<file path="config.mk">
export PLATFORM = asap7
export DESIGN_NAME = pipe_ctrl_unit
export DESIGN_NICKNAME = d
export VERILOG_FILES = /design/src/rtl/pipe_ctrl_unit.sv
export SDC_FILE = /design/constraint.sdc
export NUM_CORES = 1
export LEC_CHECK = 0
export ABC_CLOCK_PERIOD_IN_PS = 480
export BUFFER_PORTS_ARGS = -buffer_cell BUFx2_ASAP7_75t_R
export CAP_MARGIN = 25
export CELL_PAD_IN_SITES_DETAIL_PLACEMENT = 0
export CELL_PAD_IN_SITES_GLOBAL_PLACEMENT = 1
export CORE_MARGIN = 2
export CORE_UTILIZATION = 35
export CORNER = WC
export CTS_BUF_LIST = BUFx16f_ASAP7_75t_R
export CTS_CLUSTER_DIAMETER = 8
export DETAILED_ROUTE_END_ITERATION = 6
export PLACE_DENSITY_LB_ADDON = 0.25
export RECOVER_POWER = 50
export SLEW_MARGIN = 20
export SYNTH_ARGS = -nofsm -noshare
export SYNTH_HDL_FRONTEND = slang
export SYNTH_SLANG_ARGS = --single-unit
</file>
<file path="constraint.sdc">
# times in ps, capacitances in fF
create_clock -name clk -period 480 [get_ports clk]
set_input_delay 24 -clock clk [delete_from_list [all_inputs] [get_ports clk]]
set_output_delay 24 -clock clk [all_outputs]
set_load 5 [all_outputs]
</file>
<file path="src/rtl/pipe_ctrl_unit.sv">
// pipe_ctrl_unit: RV32I pipelined control path (D decode, D/E, E/M, M/W control registers, hazards, APB bus wait).
// Latency: decode is combinational in D; each control reaches E/M/W 1/2/3 cycles after D.
// Backpressure: load-use stalls F/D and bubbles E; an APB transfer stuck in M freezes F..M until PREADY or timeout.
// Ports: clk/rst (sync, active-high); opcode_d/funct_d decode inputs; cond_true_e branch result;
//   load_use_hz from the hazard unit; bus_ready = PREADY; *_e/*_m/*_w registered stage controls;
//   imm_src_d combinational; stall_f/stall_d/flush_d/flush_e/pc_src_e hazard outputs; bus_stall/bus_timeout.
// ALU control codes: ADD=0 SUB=1 AND=2 OR=3 XOR=4 SLT=5 SLTU=6 SLL=7 SRL=8 SRA=9.
module pipe_ctrl_unit #(
  parameter int HAS_BUS_FSM = 1,
  parameter int TIMEOUT     = 16,
  parameter int CNT_W       = 5
) (
  input  logic       clk,
  input  logic       rst,
  input  logic [6:0] opcode_d,
  input  logic [4:0] funct_d,
  input  logic       cond_true_e,
  input  logic       load_use_hz,
  input  logic       bus_ready,
  output logic [2:0] imm_src_d,
  output logic [3:0] alu_control_e,
  output logic       alu_src_e,
  output logic       lui_en_e,
  output logic       pc_src_e,
  output logic       mem_write_m,
  output logic [1:0] mem_strobe_m,
  output logic       trans_en_m,
  output logic       store_done_m,
  output logic       reg_write_m,
  output logic       reg_write_w,
  output logic [1:0] result_src_w,
  output logic       stall_f,
  output logic       stall_d,
  output logic       flush_d,
  output logic       flush_e,
  output logic       bus_stall,
  output logic       bus_timeout
);

  localparam logic [6:0] OP_LOAD  = 7'b0000011;
  localparam logic [6:0] OP_STORE = 7'b0100011;
  localparam logic [6:0] OP_R     = 7'b0110011;
  localparam logic [6:0] OP_I     = 7'b0010011;
  localparam logic [6:0] OP_BR    = 7'b1100011;
  localparam logic [6:0] OP_JAL   = 7'b1101111;
  localparam logic [6:0] OP_JALR  = 7'b1100111;
  localparam logic [6:0] OP_LUI   = 7'b0110111;

  typedef struct packed {
    logic       reg_write;
    logic [1:0] result_src;
    logic       mem_write;
    logic [1:0] mem_strobe;
    logic       trans_en;
    logic       store_done;
    logic       jump;
    logic       branch;
    logic [3:0] alu_control;
    logic       alu_src;
    logic       lui_en;
  } de_t;

  typedef struct packed {
    logic       reg_write;
    logic [1:0] result_src;
    logic       mem_write;
    logic [1:0] mem_strobe;
    logic       trans_en;
    logic       store_done;
  } em_t;

  typedef struct packed {
    logic       reg_write;
    logic [1:0] result_src;
  } mw_t;

  typedef enum logic {BUS_IDLE = 1'b0, BUS_WAIT = 1'b1} bus_state_t;

  de_t              dec_c, de_d, de_q;
  em_t              em_d, em_q;
  mw_t              mw_d, mw_q;
  bus_state_t       state_d, state_q;
  logic [CNT_W-1:0] cnt_d, cnt_q;
  logic             timeout_d, timeout_q;
  logic [1:0]       alu_op_c;
  logic [2:0]       imm_src_c;
  logic             bus_stall_c, give_up_c, freeze_c, pc_src_c, flush_e_c;

  // Main decoder followed by ALU decoder, both purely combinational in D.
  always_comb begin
    dec_c     = '0;
    alu_op_c  = 2'b00;
    imm_src_c = 3'b000;
    case (opcode_d)
      OP_LOAD: begin
        dec_c.reg_write = 1'b1;  dec_c.result_src = 2'b01; dec_c.alu_src = 1'b1;
        dec_c.trans_en  = 1'b1;  dec_c.mem_strobe = funct_d[1:0];
      end
      OP_STORE: begin
        dec_c.mem_write  = 1'b1; dec_c.alu_src    = 1'b1; dec_c.trans_en = 1'b1;
        dec_c.store_done = 1'b1; dec_c.mem_strobe = funct_d[1:0];
        imm_src_c = 3'b001;
      end
      OP_R: begin
        dec_c.reg_write = 1'b1; alu_op_c = 2'b10;
      end
      OP_I: begin
        dec_c.reg_write = 1'b1; dec_c.alu_src = 1'b1; alu_op_c = 2'b10;
      end
      OP_BR: begin
        dec_c.branch = 1'b1; alu_op_c = 2'b01; imm_src_c = 3'b010;
      end
      OP_JAL: begin
        dec_c.reg_write = 1'b1; dec_c.result_src = 2'b10; dec_c.jump = 1'b1;
        imm_src_c = 3'b011;
      end
      OP_JALR: begin
        dec_c.reg_write = 1'b1; dec_c.result_src = 2'b10; dec_c.jump = 1'b1;
        dec_c.alu_src   = 1'b1;
      end
      OP_LUI: begin
        dec_c.reg_write = 1'b1; dec_c.alu_src = 1'b1; dec_c.lui_en = 1'b1;
        imm_src_c = 3'b100;
      end
      default: ;
    endcase

    case (alu_op_c)
      2'b00:   dec_c.alu_control = 4'd0;
      2'b01:   dec_c.alu_control = 4'd1;
      default: begin
        case (funct_d[2:0])
          // SUB only for R-type (opcode[5]=1); in I-type funct7[5] is an immediate bit.
          3'b000:  dec_c.alu_control = (funct_d[4] & funct_d[3]) ? 4'd1 : 4'd0;
          3'b001:  dec_c.alu_control = 4'd7;
          3'b010:  dec_c.alu_control = 4'd5;
          3'b011:  dec_c.alu_control = 4'd6;
          3'b100:  dec_c.alu_control = 4'd4;
          3'b101:  dec_c.alu_control = funct_d[4] ? 4'd9 : 4'd8;
          3'b110:  dec_c.alu_control = 4'd3;
          default: dec_c.alu_control = 4'd2;
        endcase
      end
    endcase
  end

  // Bus FSM: state register.
  always_ff @(posedge clk) begin
    if (rst) begin
      state_q   <= BUS_IDLE;
      cnt_q     <= '0;
      timeout_q <= 1'b0;
    end else begin
      state_q   <= state_d;
      cnt_q     <= cnt_d;
      timeout_q <= timeout_d;
    end
  end

  // Bus FSM: next state.
  always_comb begin
    state_d   = state_q;
    cnt_d     = cnt_q;
    timeout_d = timeout_q;
    if (HAS_BUS_FSM != 0) begin
      case (state_q)
        BUS_IDLE: begin
          if (em_q.trans_en && !bus_ready) begin
            state_d = BUS_WAIT;
            cnt_d   = CNT_W'(1);
          end
        end
        default: begin
          if (bus_ready || give_up_c) begin
            state_d = BUS_IDLE;
            cnt_d   = '0;
            if (!bus_ready) timeout_d = 1'b1;
          end else begin
            cnt_d = cnt_q + CNT_W'(1);
          end
        end
      endcase
    end else begin
      state_d   = BUS_IDLE;
      cnt_d     = '0;
      timeout_d = 1'b0;
    end
  end

  // Bus FSM: outputs. The stall drops in the same cycle PREADY is seen, so a
  // completing transfer moves on at that edge.
  always_comb begin
    bus_stall_c = 1'b0;
    give_up_c   = 1'b0;
    if (HAS_BUS_FSM != 0) begin
      bus_stall_c = ~bus_ready & ((state_q == BUS_WAIT) |
                                  ((state_q == BUS_IDLE) & em_q.trans_en));
      give_up_c   = (state_q == BUS_WAIT) & ~bus_ready & (cnt_q == CNT_W'(TIMEOUT));
    end
  end

  // Hazard resolution and next values of the stage registers. On the timeout
  // cycle bus_stall is still reported, but the pipeline advances so the
  // abandoned load leaves M with its register write squashed.
  always_comb begin
    freeze_c  = bus_stall_c & ~give_up_c;
    pc_src_c  = ~freeze_c & (de_q.jump | (de_q.branch & cond_true_e));
    flush_e_c = ~freeze_c & (pc_src_c | load_use_hz);

    de_d = dec_c;
    if (freeze_c)       de_d = de_q;
    else if (flush_e_c) de_d = '0;

    em_d.reg_write  = de_q.reg_write;
    em_d.result_src = de_q.result_src;
    em_d.mem_write  = de_q.mem_write;
    em_d.mem_strobe = de_q.mem_strobe;
    em_d.trans_en   = de_q.trans_en;
    em_d.store_done = de_q.store_done;
    if (freeze_c) em_d = em_q;

    mw_d.reg_write  = em_q.reg_write & ~give_up_c;
    mw_d.result_src = em_q.result_src;
    if (freeze_c) mw_d = '0;
  end

  always_ff @(posedge clk) begin
    if (rst) begin
      de_q <= '0;
      em_q <= '0;
      mw_q <= '0;
    end else begin
      de_q <= de_d;
      em_q <= em_d;
      mw_q <= mw_d;
    end
  end

  assign imm_src_d     = imm_src_c;
  assign alu_control_e = de_q.alu_control;
  assign alu_src_e     = de_q.alu_src;
  assign lui_en_e      = de_q.lui_en;
  assign pc_src_e      = pc_src_c;
  assign mem_write_m   = em_q.mem_write;
  assign mem_strobe_m  = em_q.mem_strobe;
  assign trans_en_m    = em_q.trans_en;
  assign store_done_m  = em_q.store_done;
  assign reg_write_m   = em_q.reg_write;
  assign reg_write_w   = mw_q.reg_write;
  assign result_src_w  = mw_q.result_src;
  assign stall_f       = freeze_c | load_use_hz;
  assign stall_d       = freeze_c | load_use_hz;
  assign flush_d       = pc_src_c;
  assign flush_e       = flush_e_c;
  assign bus_stall     = bus_stall_c;
  assign bus_timeout   = (HAS_BUS_FSM != 0) ? timeout_q : 1'b0;

endmodule

</file>
* Word-level counts from Yosys, hierarchy flattened *
Cells that the tools add are included.

operators by class
  reductions and logical operators = 13
  equal/unequal tests = 16
  bitwise operators = 18
  $add $sub $neg = 1
  mux-type cells = 21

operator list
  cell                                                             number
  4-bit case mux with 7 select lines                               1
  7-bit by 6-bit == test with 1-bit output, second input constant  3
  7-bit == test, second input constant                             3
  16-bit 2-to-1 mux                                                1
  5-bit 2-to-1 mux                                                 3
  3-bit case mux with 4 select lines                               1
  1-bit 2-to-1 mux                                                 11
  1-bit bitwise AND                                                10
  3-bit == test, second input constant                             3
  2-bit case mux with 2 select lines                               2
  4-bit case mux with 2 select lines                               1
  2-bit OR reduction                                               4
  7-bit by 2-bit == test with 1-bit output, second input constant  1
  7-bit by 5-bit == test with 1-bit output, second input constant  1
  3-bit by 2-bit == test with 1-bit output, second input constant  2
  6-bit OR reduction                                               1
  5-bit by 1-bit adder with 5-bit output, second input constant    1
  5-bit == test, second input constant                             1
  5-bit OR reduction                                               1
  1-bit NOT                                                        4
  1-bit OR                                                         4
  3-bit by 1-bit == test with 1-bit output, second input constant  1
  3-bit logical NOT                                                1
  3-bit 2-to-1 mux                                                 1
  other kinds (7)                                                  7

word-level totals
  bits of input ports = 17
  logic and storage cells = 91
  output and inout bits = 25
  register bits after elaboration = 34

* Logic depth before layout (Yosys ltp) *
Gate-level depths: netlist (run 1).

  word-level depth = 10
  depth in mapped cells = 6
  gate-level depth less buffers = 4

* Worst setup path after synthesis (run 1) *
Ideal clock, no wire load.

  path kind = register to register
  start = reg cnt_q[0]
  end = reg de_q (netlist bit alu_control_e[0])
  setup time = 28.6 ps
  arrival = 362.2 ps
  slack = 89.2 ps
  buffers on the path = 1
  period minus slack after synthesis = 390.8 ps
  data required time = 451.4 ps
  cell stages (with the launch flop) = 6
  cell sequence = DFFHQNx1 -> AND4x2 -> AO32x2 -> BUFx6f -> AND4x2 -> AO211x2

on the way
  word-level cells in the longest chain between the ends = 9

ends and longest elaborated chain
  what                    line      text
  from (decl)             83        logic [CNT_W-1:0] cnt_d, cnt_q;
  from (signal assigned)  155       cnt_q <= cnt_d;
  5-bit == test (*)       198       give_up_c = (state_q == BUS_WAIT) & ~bus_ready & (cnt_q == CNT_W'(TIMEOUT));
  1-bit bitwise AND (*)   198
  1-bit NOT (*)           206       freeze_c = bus_stall_c & ~give_up_c;
  1-bit bitwise AND (*)   206
  1-bit NOT               207, 208
  1-bit bitwise AND       207       pc_src_c = ~freeze_c & (de_q.jump | (de_q.branch & cond_true_e));
  1-bit OR                208       flush_e_c = ~freeze_c & (pc_src_c | load_use_hz);
  1-bit bitwise AND       208
  16-bit 2-to-1 mux       212       else if (flush_e_c) de_d = '0;
  to (signal assigned)    229       de_q <= '0;
  to (signal assigned)    233       de_q <= de_d;
  to (decl)               79        de_t dec_c, de_d, de_q;

Mark *: on every way between the ends. The rest lies on a longest branch, timed or not.
A chain may end at the register's enable or synchronous reset.

* Worst setup path after layout (run 1) *
  start = reg cnt_q[3]
  end = out stall_f

on the way
  word-level cells in the longest chain between the ends = 5

ends and longest elaborated chain
  what               line  text
  5-bit == test      198
  1-bit bitwise AND  198
  1-bit NOT          206
  1-bit bitwise AND  206
  1-bit OR           251   assign stall_f = freeze_c | load_use_hz;
  to (decl)          32    output logic stall_f,

Every way passes these cells.

==> qor.yml, run 1 <==
layout:
  num-nets-final: 225
  seqCellArea_um2: 9.04
  fillCellCount: 340
  synthToLayoutAreaGrowth_pct: 21.2
  drive_above_1_share_pct: 38.3
  multiInputGateArea_um2: 10.3
  n_antenna_cell: 0
clock_network:
  numCtsBuffers: 5
  ctsHtreeMaxLevel: 2
  cts.sink_count: 31
  path_clk_slew_ps: 14
  root_buffer: "BUFx16f"
  worstSkewPairLatency_ps: 54
  cts_tree: "built"
  post_cts_resized: 0
  ctsHoldBuffers: 0
  clk_path_buf_depth: 2
  postCtsSetupRepairBufs: 0
timing:
  max_freq_ghz: 2.33
  worst_pin_slew_ps: 174
  finalSetupTns_ps: 0
  drv_slew: 0
  fin_crit_ps: 428
  relSlewSlack_pct: 45.7
  finalCritPeriodShare_pct: 89.3
  final_hold_viol_count: 0
  finalClockSkew_ps: 2.41
  rsz0062_at_grt: "no"
  finalSetupViolations: 0
power:
  power_density_mw_per_mm2: 5650
  power_mw: 0.156
  power_leakage_nw: 355
  ir_drop_mv: 2.28
drt:
  drc: 0
  dr.pass1.iters: 2
  drt_iter0_drc: 12
  num_vias: 1576
  wirelength_um: 465
  wl_m2_um: 182
  avgRoutedWirePerCell_um: 1.74
  drtAntennaViolNets: 0
  wl_m3_um: 216
  via_per_inst: 5.90
  wl_m4_um: 42
synthesis:
  syn_nets: 197
  synth_cell_types: 31
  avgSynthCellArea_um2: 0.126
  syn_area_um2: 22.7
  ys_seq_area_share_pct: 39.8
  synth-seq-cells: 31
  synthCells: 180
  ys.warnings.count: 1
critical_path:
  critPathBufInv: 1
  rr_worst_depth: 4
  path_cells: "AND4x1 -> AND3x1 -> NOR2x1 -> OR2x2 -> BUFx2"
  critical_path.top_delay_family: "simple AND/OR/NAND/NOR gates"
  crit_fanout: 5
  worst-path-stages: 5
  critPathArrivalTime_ps: 404
  slowest_stage: "DFFHQNx1"
  r2r-end: "alu_control_e[0]$_SDFFE_PP0N_"
  start_kind: "register"
  cpPeakStageDelay_ps: 96
  crit_type: "reg2out"
  timing.rr.start: "cnt_q[3]$_SDFFE_PP0P_"
  critPathCaptureType: "primary output"
  critPathRequiredTime_ps: 456
  ff2ff_setup_slack_ps: 86
floorplan:
  coreArea_um2: 62.6
  dieWidth_um: 12.1
  initial_core_util_pct: 36.3
  die_h_um: 12.1
  num_rows: 29
  ios: 42
  dieArea_um2: 145
grt:
  grt_overflow: 0
  grt_pass1_wl_um: 759
  grt.total_usage_pct: 3.99
  grt_max_degree: 20
  grt_pass1_vias: 1518
worst_hold_path:
  min_to: "de_q[10]$_SDFFE_PP0N_"
  hold_class: "in2reg"
  min-delay-start: "funct_d[0]"
  min_path_cells: 2
status:
  status: "finished, final reports clean"
placement:
  routabilityCongestion: 0.536
  place_hpwl_um: 374
  portBuffers: 41
flow_run:
  cap_viol_max_count: 0
power breakdown:
part | switching, mW | total, mW | internal (mW)
combinational | 0.00564 | 0.0102 | 0.00437
clock | 0.0265 | 0.0840 | 0.0575
sequential | 0.0000561 | 0.0613 | 0.0611
cells by family after synthesis:
logic type	count (synthesis)	share of synthesized area [%]
AO/OA/AOI/OAI	44	25.5
XOR/XNOR	3	2.12
buffers and inverters	58	14.7
flip-flops	31	39.8
AND/OR/NAND/NOR	44	17.9
synthesized netlist by cell type (all sizes together):
cell type	number	area share (%)
AND2	6	2.3
AND3	8	3.1
AND4	5	2.4
AND5	3	1.5
AO21	6	2.3
AO211	2	2.1
AO22	11	6.7
AO31	1	1.0
AO32	10	5.2
AOI211	2	1.5
BUF	21	7.5
DFFHQN	31	40
INV	37	7.2
NAND2	4	1.5
NOR2	10	3.9
OA21	6	2.7
OA22	1	0.64
OA31	1	0.96
OAI21	2	1.0
OAI22	2	1.3
OR2	2	0.77
OR3	4	1.5
OR4	2	0.90
XNOR2	1	0.71
XOR2	2	1.4
worst reg2reg max path, stage delays in order (launching register included):
cell and delay [ps]:
DFFHQNx1 96, AND4x1 82, AO32x2 80, AND4x2 71
AO211x2 47
cells in the final DEF (no fill, tap or decap), types with 6 or more instances in the layout:
master,Yosys,routed
BUFx2,17,42
INVx1,36,37
DFFHQNx1,31,31
NOR2x1,10,10
AO32x1,9,9
AND3x1,8,8
AO21x1,6,6
OA21x2,6,6
AND2x2,6,6
AO22x2,6,6
worst max path at each step:
stage	from	endpoint	slack (ps)
final	cnt_q[3]$_SDFFE_PP0P_	stall_f	52
after floorplan	cnt_q[0]$_SDFFE_PP0P_	alu_control_e[0]$_SDFFE_PP0N_	89
after global placement	cnt_q[3]$_SDFFE_PP0P_	alu_control_e[0]$_SDFFE_PP0N_	99
after CTS	cnt_q[3]$_SDFFE_PP0P_	stall_d	58
after global routing	cnt_q[3]$_SDFFE_PP0P_	stall_f	41
after detailed placement	cnt_q[3]$_SDFFE_PP0P_	alu_control_e[0]$_SDFFE_PP0N_	90
metrics by stage:
stage          hold slack (ps)  setup WS, ps  utilization [%]  area, µm²  cells
2_1_floorplan             34.7          89.2                -       22.7    180
3_3_place_gp              73.6          99.2             41.2       25.8    259
3_5_place_dp              74.9          90.3             41.2       25.8    259
4_1_cts                   15.9          58.1             44.0       27.6    267
5_1_grt                   18.0          40.7             44.0       27.5    267
6_report                  16.5          51.5             44.0       27.5    267
sequential cells by signal, indices dropped and copies added, names as in the netlist:
signal and flops:
de_q 8, cnt_q 5, alu_control_e 4, em_q 2, mem_strobe_m 2, result_src_w 2, alu_src_e 1, bus_timeout 1
lui_en_e 1, mem_write_m 1, reg_write_m 1, reg_write_w 1, state_q 1, trans_en_m 1
per-layer routing:
layer / part of all wire (%) / vias up / global-route usage, %
M1: - / 656 / -
M3: 46 / 75 / 7.31
M2: 39 / 816 / 8.25
M6: 0 / 0 / 0
M4: 9.0 / 29 / 2.24
M5: 5.4 / 0 / 1.75
M7: 0 / - / 0
layout make-up:
cell class | instances | area share, %
Multi-Input combinational cell | 91 | 37.5
Sequential cell | 31 | 32.8
Timing Repair Buffer | 42 | 11.1
Tap cell | 58 | 6.14
Inverter | 37 | 5.88
Clock buffer | 5 | 5.83
Clock inverter | 3 | 0.689
No activity file was read; power rests on OpenSTA's default activity.
==> inputs of run 2 (changes only) <==
--- a/config.mk
+++ b/config.mk
@@ -7,5 +7,5 @@
 export LEC_CHECK = 0
 export ABC_CLOCK_PERIOD_IN_PS = 480
-export BUFFER_PORTS_ARGS = -buffer_cell BUFx2_ASAP7_75t_R
+export BUFFER_PORTS_ARGS = -buffer_cell BUFx4_ASAP7_75t_R
 export CAP_MARGIN = 25
 export CELL_PAD_IN_SITES_DETAIL_PLACEMENT = 0
==> constraint.sdc (replaced) <==
# times in ps, capacitances in fF
create_clock -name clk -period 480 [get_ports clk]
set_input_delay 24 -clock clk [delete_from_list [all_inputs] [get_ports clk]]
set_output_delay 24 -clock clk [all_outputs]
set_load 10 [all_outputs]
==> run 2 against run 1 <==
Via count shrank 0.51%. Largest power group unchanged. Critical endpoint is now stall_d. Cell count unchanged. Global-route usage about the same. Highest routed layer unchanged. Clock power shrank 2%.
==> qor.yml, run 2 (same netlist as run 1, synthesis figures left out) <==
drt:
  wl_m2_um: 183  # was 182 µm
  drtAntennaViolNets: 0  # unchanged
  drc: 0  # unchanged
  num_vias: 1568  # was 1576
  drt_iter0_drc: 31  # was 12
  avgRoutedWirePerCell_um: 1.74  # about the same
  wl_m3_um: 214  # was 216 µm
  wl_m4_um: 43  # was 42 µm
  wirelength_um: 464  # was 465 µm
  dr.pass1.iters: 2  # unchanged
  via_per_inst: 5.87  # was 5.90
flow_run:
  cap_viol_max_count: 0  # unchanged
floorplan:
  num_rows: 29  # unchanged
  coreArea_um2: 62.6  # unchanged
  dieWidth_um: 12.1  # unchanged
  dieArea_um2: 145  # unchanged
  initial_core_util_pct: 36.3  # unchanged
  ios: 42  # unchanged
  die_h_um: 12.1  # unchanged
critical_path:
  critical_path.top_delay_family: "simple AND/OR/NAND/NOR gates"  # unchanged
  critPathArrivalTime_ps: 420  # was 404 ps
  crit_fanout: 5  # unchanged
  cpPeakStageDelay_ps: 96  # about the same
  path_cells: "AND4x1 -> AND3x1 -> NOR2x1 -> OR2x2 -> BUFx4"  # was AND4x1 -> AND3x1 -> NOR2x1 -> OR2x2 -> BUFx2
  crit_type: "reg2out"  # unchanged
  start_kind: "register"  # unchanged
  critPathRequiredTime_ps: 456  # about the same
  critPathCaptureType: "primary output"  # unchanged
  slowest_stage: "DFFHQNx1"  # unchanged
  critPathBufInv: 1  # unchanged
timing:
  final_hold_viol_count: 0  # unchanged
  timing.final.ws_setup_ps: 36.2  # was 51.5 ps
  whs_ps: 19.5  # was 16.5 ps
  finalClockSkew_ps: 2.33  # was 2.41 ps
  finalSetupTns_ps: 0  # unchanged
  finalCritPeriodShare_pct: 92.5  # was 89.3%
  max_freq_ghz: 2.25  # was 2.33 GHz
  drv_slew: 0  # unchanged
  relSlewSlack_pct: 44.3  # was 45.7%
  worst_pin_slew_ps: 178  # was 174 ps
  finalSetupViolations: 0  # unchanged
  rsz0062_at_grt: "no"  # unchanged
  fin_crit_ps: 444  # was 428 ps
clock_network:
  ctsHoldBuffers: 0  # unchanged
  ctsHtreeMaxLevel: 2  # unchanged
  worstSkewPairLatency_ps: 54  # about the same
  numCtsBuffers: 5  # unchanged
  root_buffer: "BUFx16f"  # unchanged
  cts_tree: "built"  # unchanged
  clk_path_buf_depth: 2  # unchanged
  post_cts_resized: 0  # unchanged
  postCtsSetupRepairBufs: 0  # unchanged
  cts.sink_count: 31  # unchanged
  path_clk_slew_ps: 13  # was 14 ps
layout:
  final_core_util_pct: 45.0  # was 44.0%
  stdcell_count: 267  # unchanged
  top_register: "de_q"  # unchanged
  num-nets-final: 225  # unchanged
  drive_above_1_share_pct: 37.8  # was 38.3%
  layout_common_cells: "INVx1, DFFHQNx1, BUFx4, BUFx2, NOR2x1"  # was BUFx2, INVx1, DFFHQNx1, NOR2x1, AO32x1
  fillCellCount: 349  # was 340
  largest_reg_flops: 8  # unchanged
  final_common_cell: "INVx1"  # was BUFx2
  synthToLayoutAreaGrowth_pct: 24.0  # was 21.2%
  final_area_um2: 28.2  # was 27.5 µm²
  n_antenna_cell: 0  # unchanged
power:
  pwr-share-clk_pct: 52.7  # was 54.0%
  pwr-share-seq_pct: 39.3  # was 39.4%
  power_mw: 0.156  # about the same
  combPwrFrac_pct: 8.0  # was 6.6%
  ir_drop_mv: 1.69  # was 2.28 mV
  power_leakage_nw: 375  # was 355 nW
  swShare_pct: 20.3  # was 20.7%
  power_density_mw_per_mm2: 5540  # was 5650 mW/mm²
  cell_internal_pwr_mw: 0.124  # was 0.123 mW
  switchingPower_mw: 0.0317  # was 0.0322 mW
placement:
  portBuffers: 41  # unchanged
  dp_cells: 259  # unchanged
  place_area_um2: 27.0  # was 25.8 µm²
  place_hpwl_um: 378  # was 374 µm
  dp_slack_ps: 90.4  # was 90.3 ps
  routabilityCongestion: 0.526  # was 0.536
grt:
  grtUsagem2_pct: 7.85  # was 8.25%
  grt_overflow: 0  # unchanged
  grt.total_usage_pct: 3.98  # was 3.99%
  grt_max_degree: 20  # unchanged
  grt_pass1_wl_um: 754  # was 759 µm
  use_m3_pct: 7.58  # was 7.31%
  top_usage_layer: "M2"  # unchanged
  gr-usage-m4_pct: 2.37  # was 2.24%
  grt_pass1_vias: 1505  # was 1518
status:
  status: "finished, final reports clean"  # unchanged
worst_hold_path:
  hold_class: "in2reg"  # unchanged
## run 2: metal layers
layer	part of all wire [%]	vias to the layer above
M1	-	656
M2	39	809
M3	46	77
M4	9.3	26
M5	5.0	0
M6	0	0
M7	0	-
## run 2: final timing paths
path,from,to,slack (ps),cells after the start
max,cnt_q[3]$_SDFFE_PP0P_,stall_d,36,5
min,rst,reg_write_w$_SDFF_PP0_,20,3
max reg2reg,cnt_q[3]$_SDFFE_PP0P_,alu_control_e[0]$_SDFFE_PP0N_,81,4
min reg2reg,de_q[14]$_SDFFE_PP0N_,em_q[6]$_SDFFE_PP0N_,79,1
## run 2: worst register-to-register path, stage delays in order, from the launching register on
cell	delay (ps)
DFFHQNx1	96
AND4x1	82
AO32x2	81
AND4x2	73
AO211x2	47
## run 2: area by class of cell
type	instances	area [µm²]	area share, %
Multi-Input combinational cell	91	10.3	36.6
Sequential cell	31	9.04	32.1
Timing Repair Buffer	42	3.73	13.3
Tap cell	58	1.69	6.00
Inverter	37	1.62	5.75
Clock buffer	5	1.60	5.69
Clock inverter	3	0.160	0.569
## run 2: power groups by stage
stage	clock [mW]	sequential (mW)	combinational [mW]
floorplan	0	0.0627	0.00791
global placement	0	0.0627	0.0125
detailed placement	0	0.0627	0.0126
CTS	0.0835	0.0613	0.0126
global route	0.0858	0.0612	0.0130
finish	0.0822	0.0613	0.0125
==> inputs of run 3 (changes only) <==
CAP_MARGIN = default   (was 25)
SETUP_SLACK_MARGIN = 40.0   (was default)
==> run 3 against run 2 <==
Clock-buffer cell count unchanged. Utilization grew 0.35 points. Critical path depth unchanged. Largest power group unchanged.
==> qor.yml, run 3 (same netlist as run 1, synthesis figures left out) <==
status:
  status: "finished, final reports clean"  # unchanged
grt:
  grt_max_degree: 20  # unchanged
  grt_overflow: 0  # unchanged
  grt_pass1_wl_um: 754  # unchanged
  grt.total_usage_pct: 3.98  # unchanged
  grt_pass1_vias: 1505  # unchanged
layout:
  n_antenna_cell: 0  # unchanged
  final_area_um2: 28.4  # was 28.2 µm²
  drive_above_1_share_pct: 38.7  # was 37.8%
  fillCellCount: 349  # unchanged
  top_register: "de_q"  # unchanged
  final_common_cell: "INVx1"  # unchanged
  layout_common_cells: "INVx1, DFFHQNx1, BUFx4, BUFx2, NOR2x1"  # unchanged
  largest_reg_flops: 8  # unchanged
  synthToLayoutAreaGrowth_pct: 25.0  # was 24.0%
  num-nets-final: 228  # was 225
critical_path:
  timing.rr.start: "state_q$_SDFF_PP0_"  # was cnt_q[3]$_SDFFE_PP0P_
  critPathCaptureType: "primary output"  # unchanged
  start_kind: "register"  # unchanged
  critPathArrivalTime_ps: 409  # was 420 ps
  r2r-end: "lui_en_e$_SDFFE_PP0N_"  # was alu_control_e[0]$_SDFFE_PP0N_
  crit_type: "reg2out"  # unchanged
  critPathRequiredTime_ps: 456  # about the same
  rr_worst_depth: 4  # unchanged
  ff2ff_setup_slack_ps: 88  # was 81 ps
  crit_fanout: 5  # unchanged
clock_network:
  ctsHoldBuffers: 0  # unchanged
  worstSkewPairLatency_ps: 54  # about the same
  cts_tree: "built"  # unchanged
  numCtsBuffers: 5  # unchanged
  postCtsSetupRepairBufs: 0  # unchanged
  clk_path_buf_depth: 2  # unchanged
  ctsHtreeMaxLevel: 2  # unchanged
  cts.sink_count: 31  # unchanged
  root_buffer: "BUFx16f"  # unchanged
  path_clk_slew_ps: 13  # about the same
  post_cts_resized: 0  # unchanged
floorplan:
  num_rows: 29  # unchanged
  die_h_um: 12.1  # unchanged
  ios: 42  # unchanged
  dieArea_um2: 145  # unchanged
  initial_core_util_pct: 36.3  # unchanged
  coreArea_um2: 62.6  # unchanged
  dieWidth_um: 12.1  # unchanged
drt:
  wirelength_um: 466  # was 464 µm
  drtAntennaViolNets: 0  # unchanged
  drt_iter0_drc: 23  # was 31
  via_per_inst: 5.84  # was 5.87
  dr.pass1.iters: 3  # was 2
  avgRoutedWirePerCell_um: 1.73  # was 1.74 µm
  num_vias: 1576  # was 1568
  drc: 0  # unchanged
timing:
  finalClockSkew_ps: 2.51  # was 2.33 ps
  finalSetupViolations: 0  # unchanged
  finalSetupTns_ps: 0  # unchanged
  final_hold_viol_count: 0  # unchanged
  timing.final.ws_setup_ps: 46.8  # was 36.2 ps
  fin_crit_ps: 433  # was 444 ps
  relSlewSlack_pct: 44.9  # was 44.3%
  drv_slew: 0  # unchanged
  rsz0062_at_grt: "no"  # unchanged
  worst_pin_slew_ps: 176  # was 178 ps
  finalCritPeriodShare_pct: 90.3  # was 92.5%
  whs_ps: 19.3  # was 19.5 ps
  max_freq_ghz: 2.31  # was 2.25 GHz
worst_hold_path:
  min_path_cells: 3  # unchanged
  hold_class: "in2reg"  # unchanged
  min_to: "reg_write_w$_SDFF_PP0_"  # unchanged
  min-delay-start: "rst"  # unchanged
placement:
  portBuffers: 41  # unchanged
  place_area_um2: 27.0  # unchanged
  dp_slack_ps: 90.4  # unchanged
  routabilityCongestion: 0.526  # unchanged
  place_hpwl_um: 378  # unchanged
power:
  power_mw: 0.156  # about the same
  power_leakage_nw: 380  # was 375 nW
  ir_drop_mv: 1.69  # about the same
  power_density_mw_per_mm2: 5500  # was 5540 mW/mm²
flow_run:
  cap_viol_max_count: 0  # unchanged
==> run 3: changes by cell type in the layout (fill, tap and decap cells not counted) <==
cell / before / now
BUFx2: 19 / 22
==> run 3: layout make-up <==
class                           instances  area [µm²]  share of cell area, %
Inverter                               37        1.62                   5.70
Clock buffer                            5        1.60                   5.65
Clock inverter                          3       0.160                  0.565
Tap cell                               58        1.69                   5.96
Sequential cell                        31        9.04                   31.8
Timing Repair Buffer                   45        3.95                   13.9
Multi-Input combinational cell         91        10.3                   36.4
==> run 3: critical path: stages (launching register included) <==
cell and delay (ps):
DFFHQNx1 89, AND4x1 79, AND3x1 60, NOR2x1 28, OR2x2 41, BUFx4 55
==> run 3: report_power, final <==
| part | switching, mW | internal (mW) |
|---|---|---|
| registers | 0.0000555 | 0.0612 |
| clock network | 0.0252 | 0.0571 |
| logic | 0.00659 | 0.00563 |
==> run 3: worst max path at each step <==
stage / from / depth (start not counted) / slack [ps] / end
3_3_place_gp: cnt_q[3]$_SDFFE_PP0P_ / 4 / 100 / alu_control_e[0]$_SDFFE_PP0N_
3_5_place_dp: cnt_q[3]$_SDFFE_PP0P_ / 4 / 90 / alu_control_e[0]$_SDFFE_PP0N_
2_1_floorplan: cnt_q[0]$_SDFFE_PP0P_ / 5 / 67 / stall_f
4_1_cts: cnt_q[3]$_SDFFE_PP0P_ / 5 / 46 / stall_d
5_1_grt: cnt_q[1]$_SDFFE_PP0P_ / 5 / 35 / stall_d
6_report: cnt_q[1]$_SDFFE_PP0P_ / 5 / 47 / stall_d
==> run 3: layer usage <==
metal	part of all wire [%]	global-route usage, %	routed length, µm
M2	40	7.85	187
M3	46	7.58	214
M4	8.8	2.37	41
M5	4.9	1.69	23
M6	0	0	0
M7	0	0	0
==> run 3: through the flow <==
stage          util (%)  instances
2_1_floorplan         -        180
3_3_place_gp       43.1        259
3_5_place_dp       43.1        259
4_1_cts            45.9        267
5_1_grt            45.4        270
6_report           45.4        270
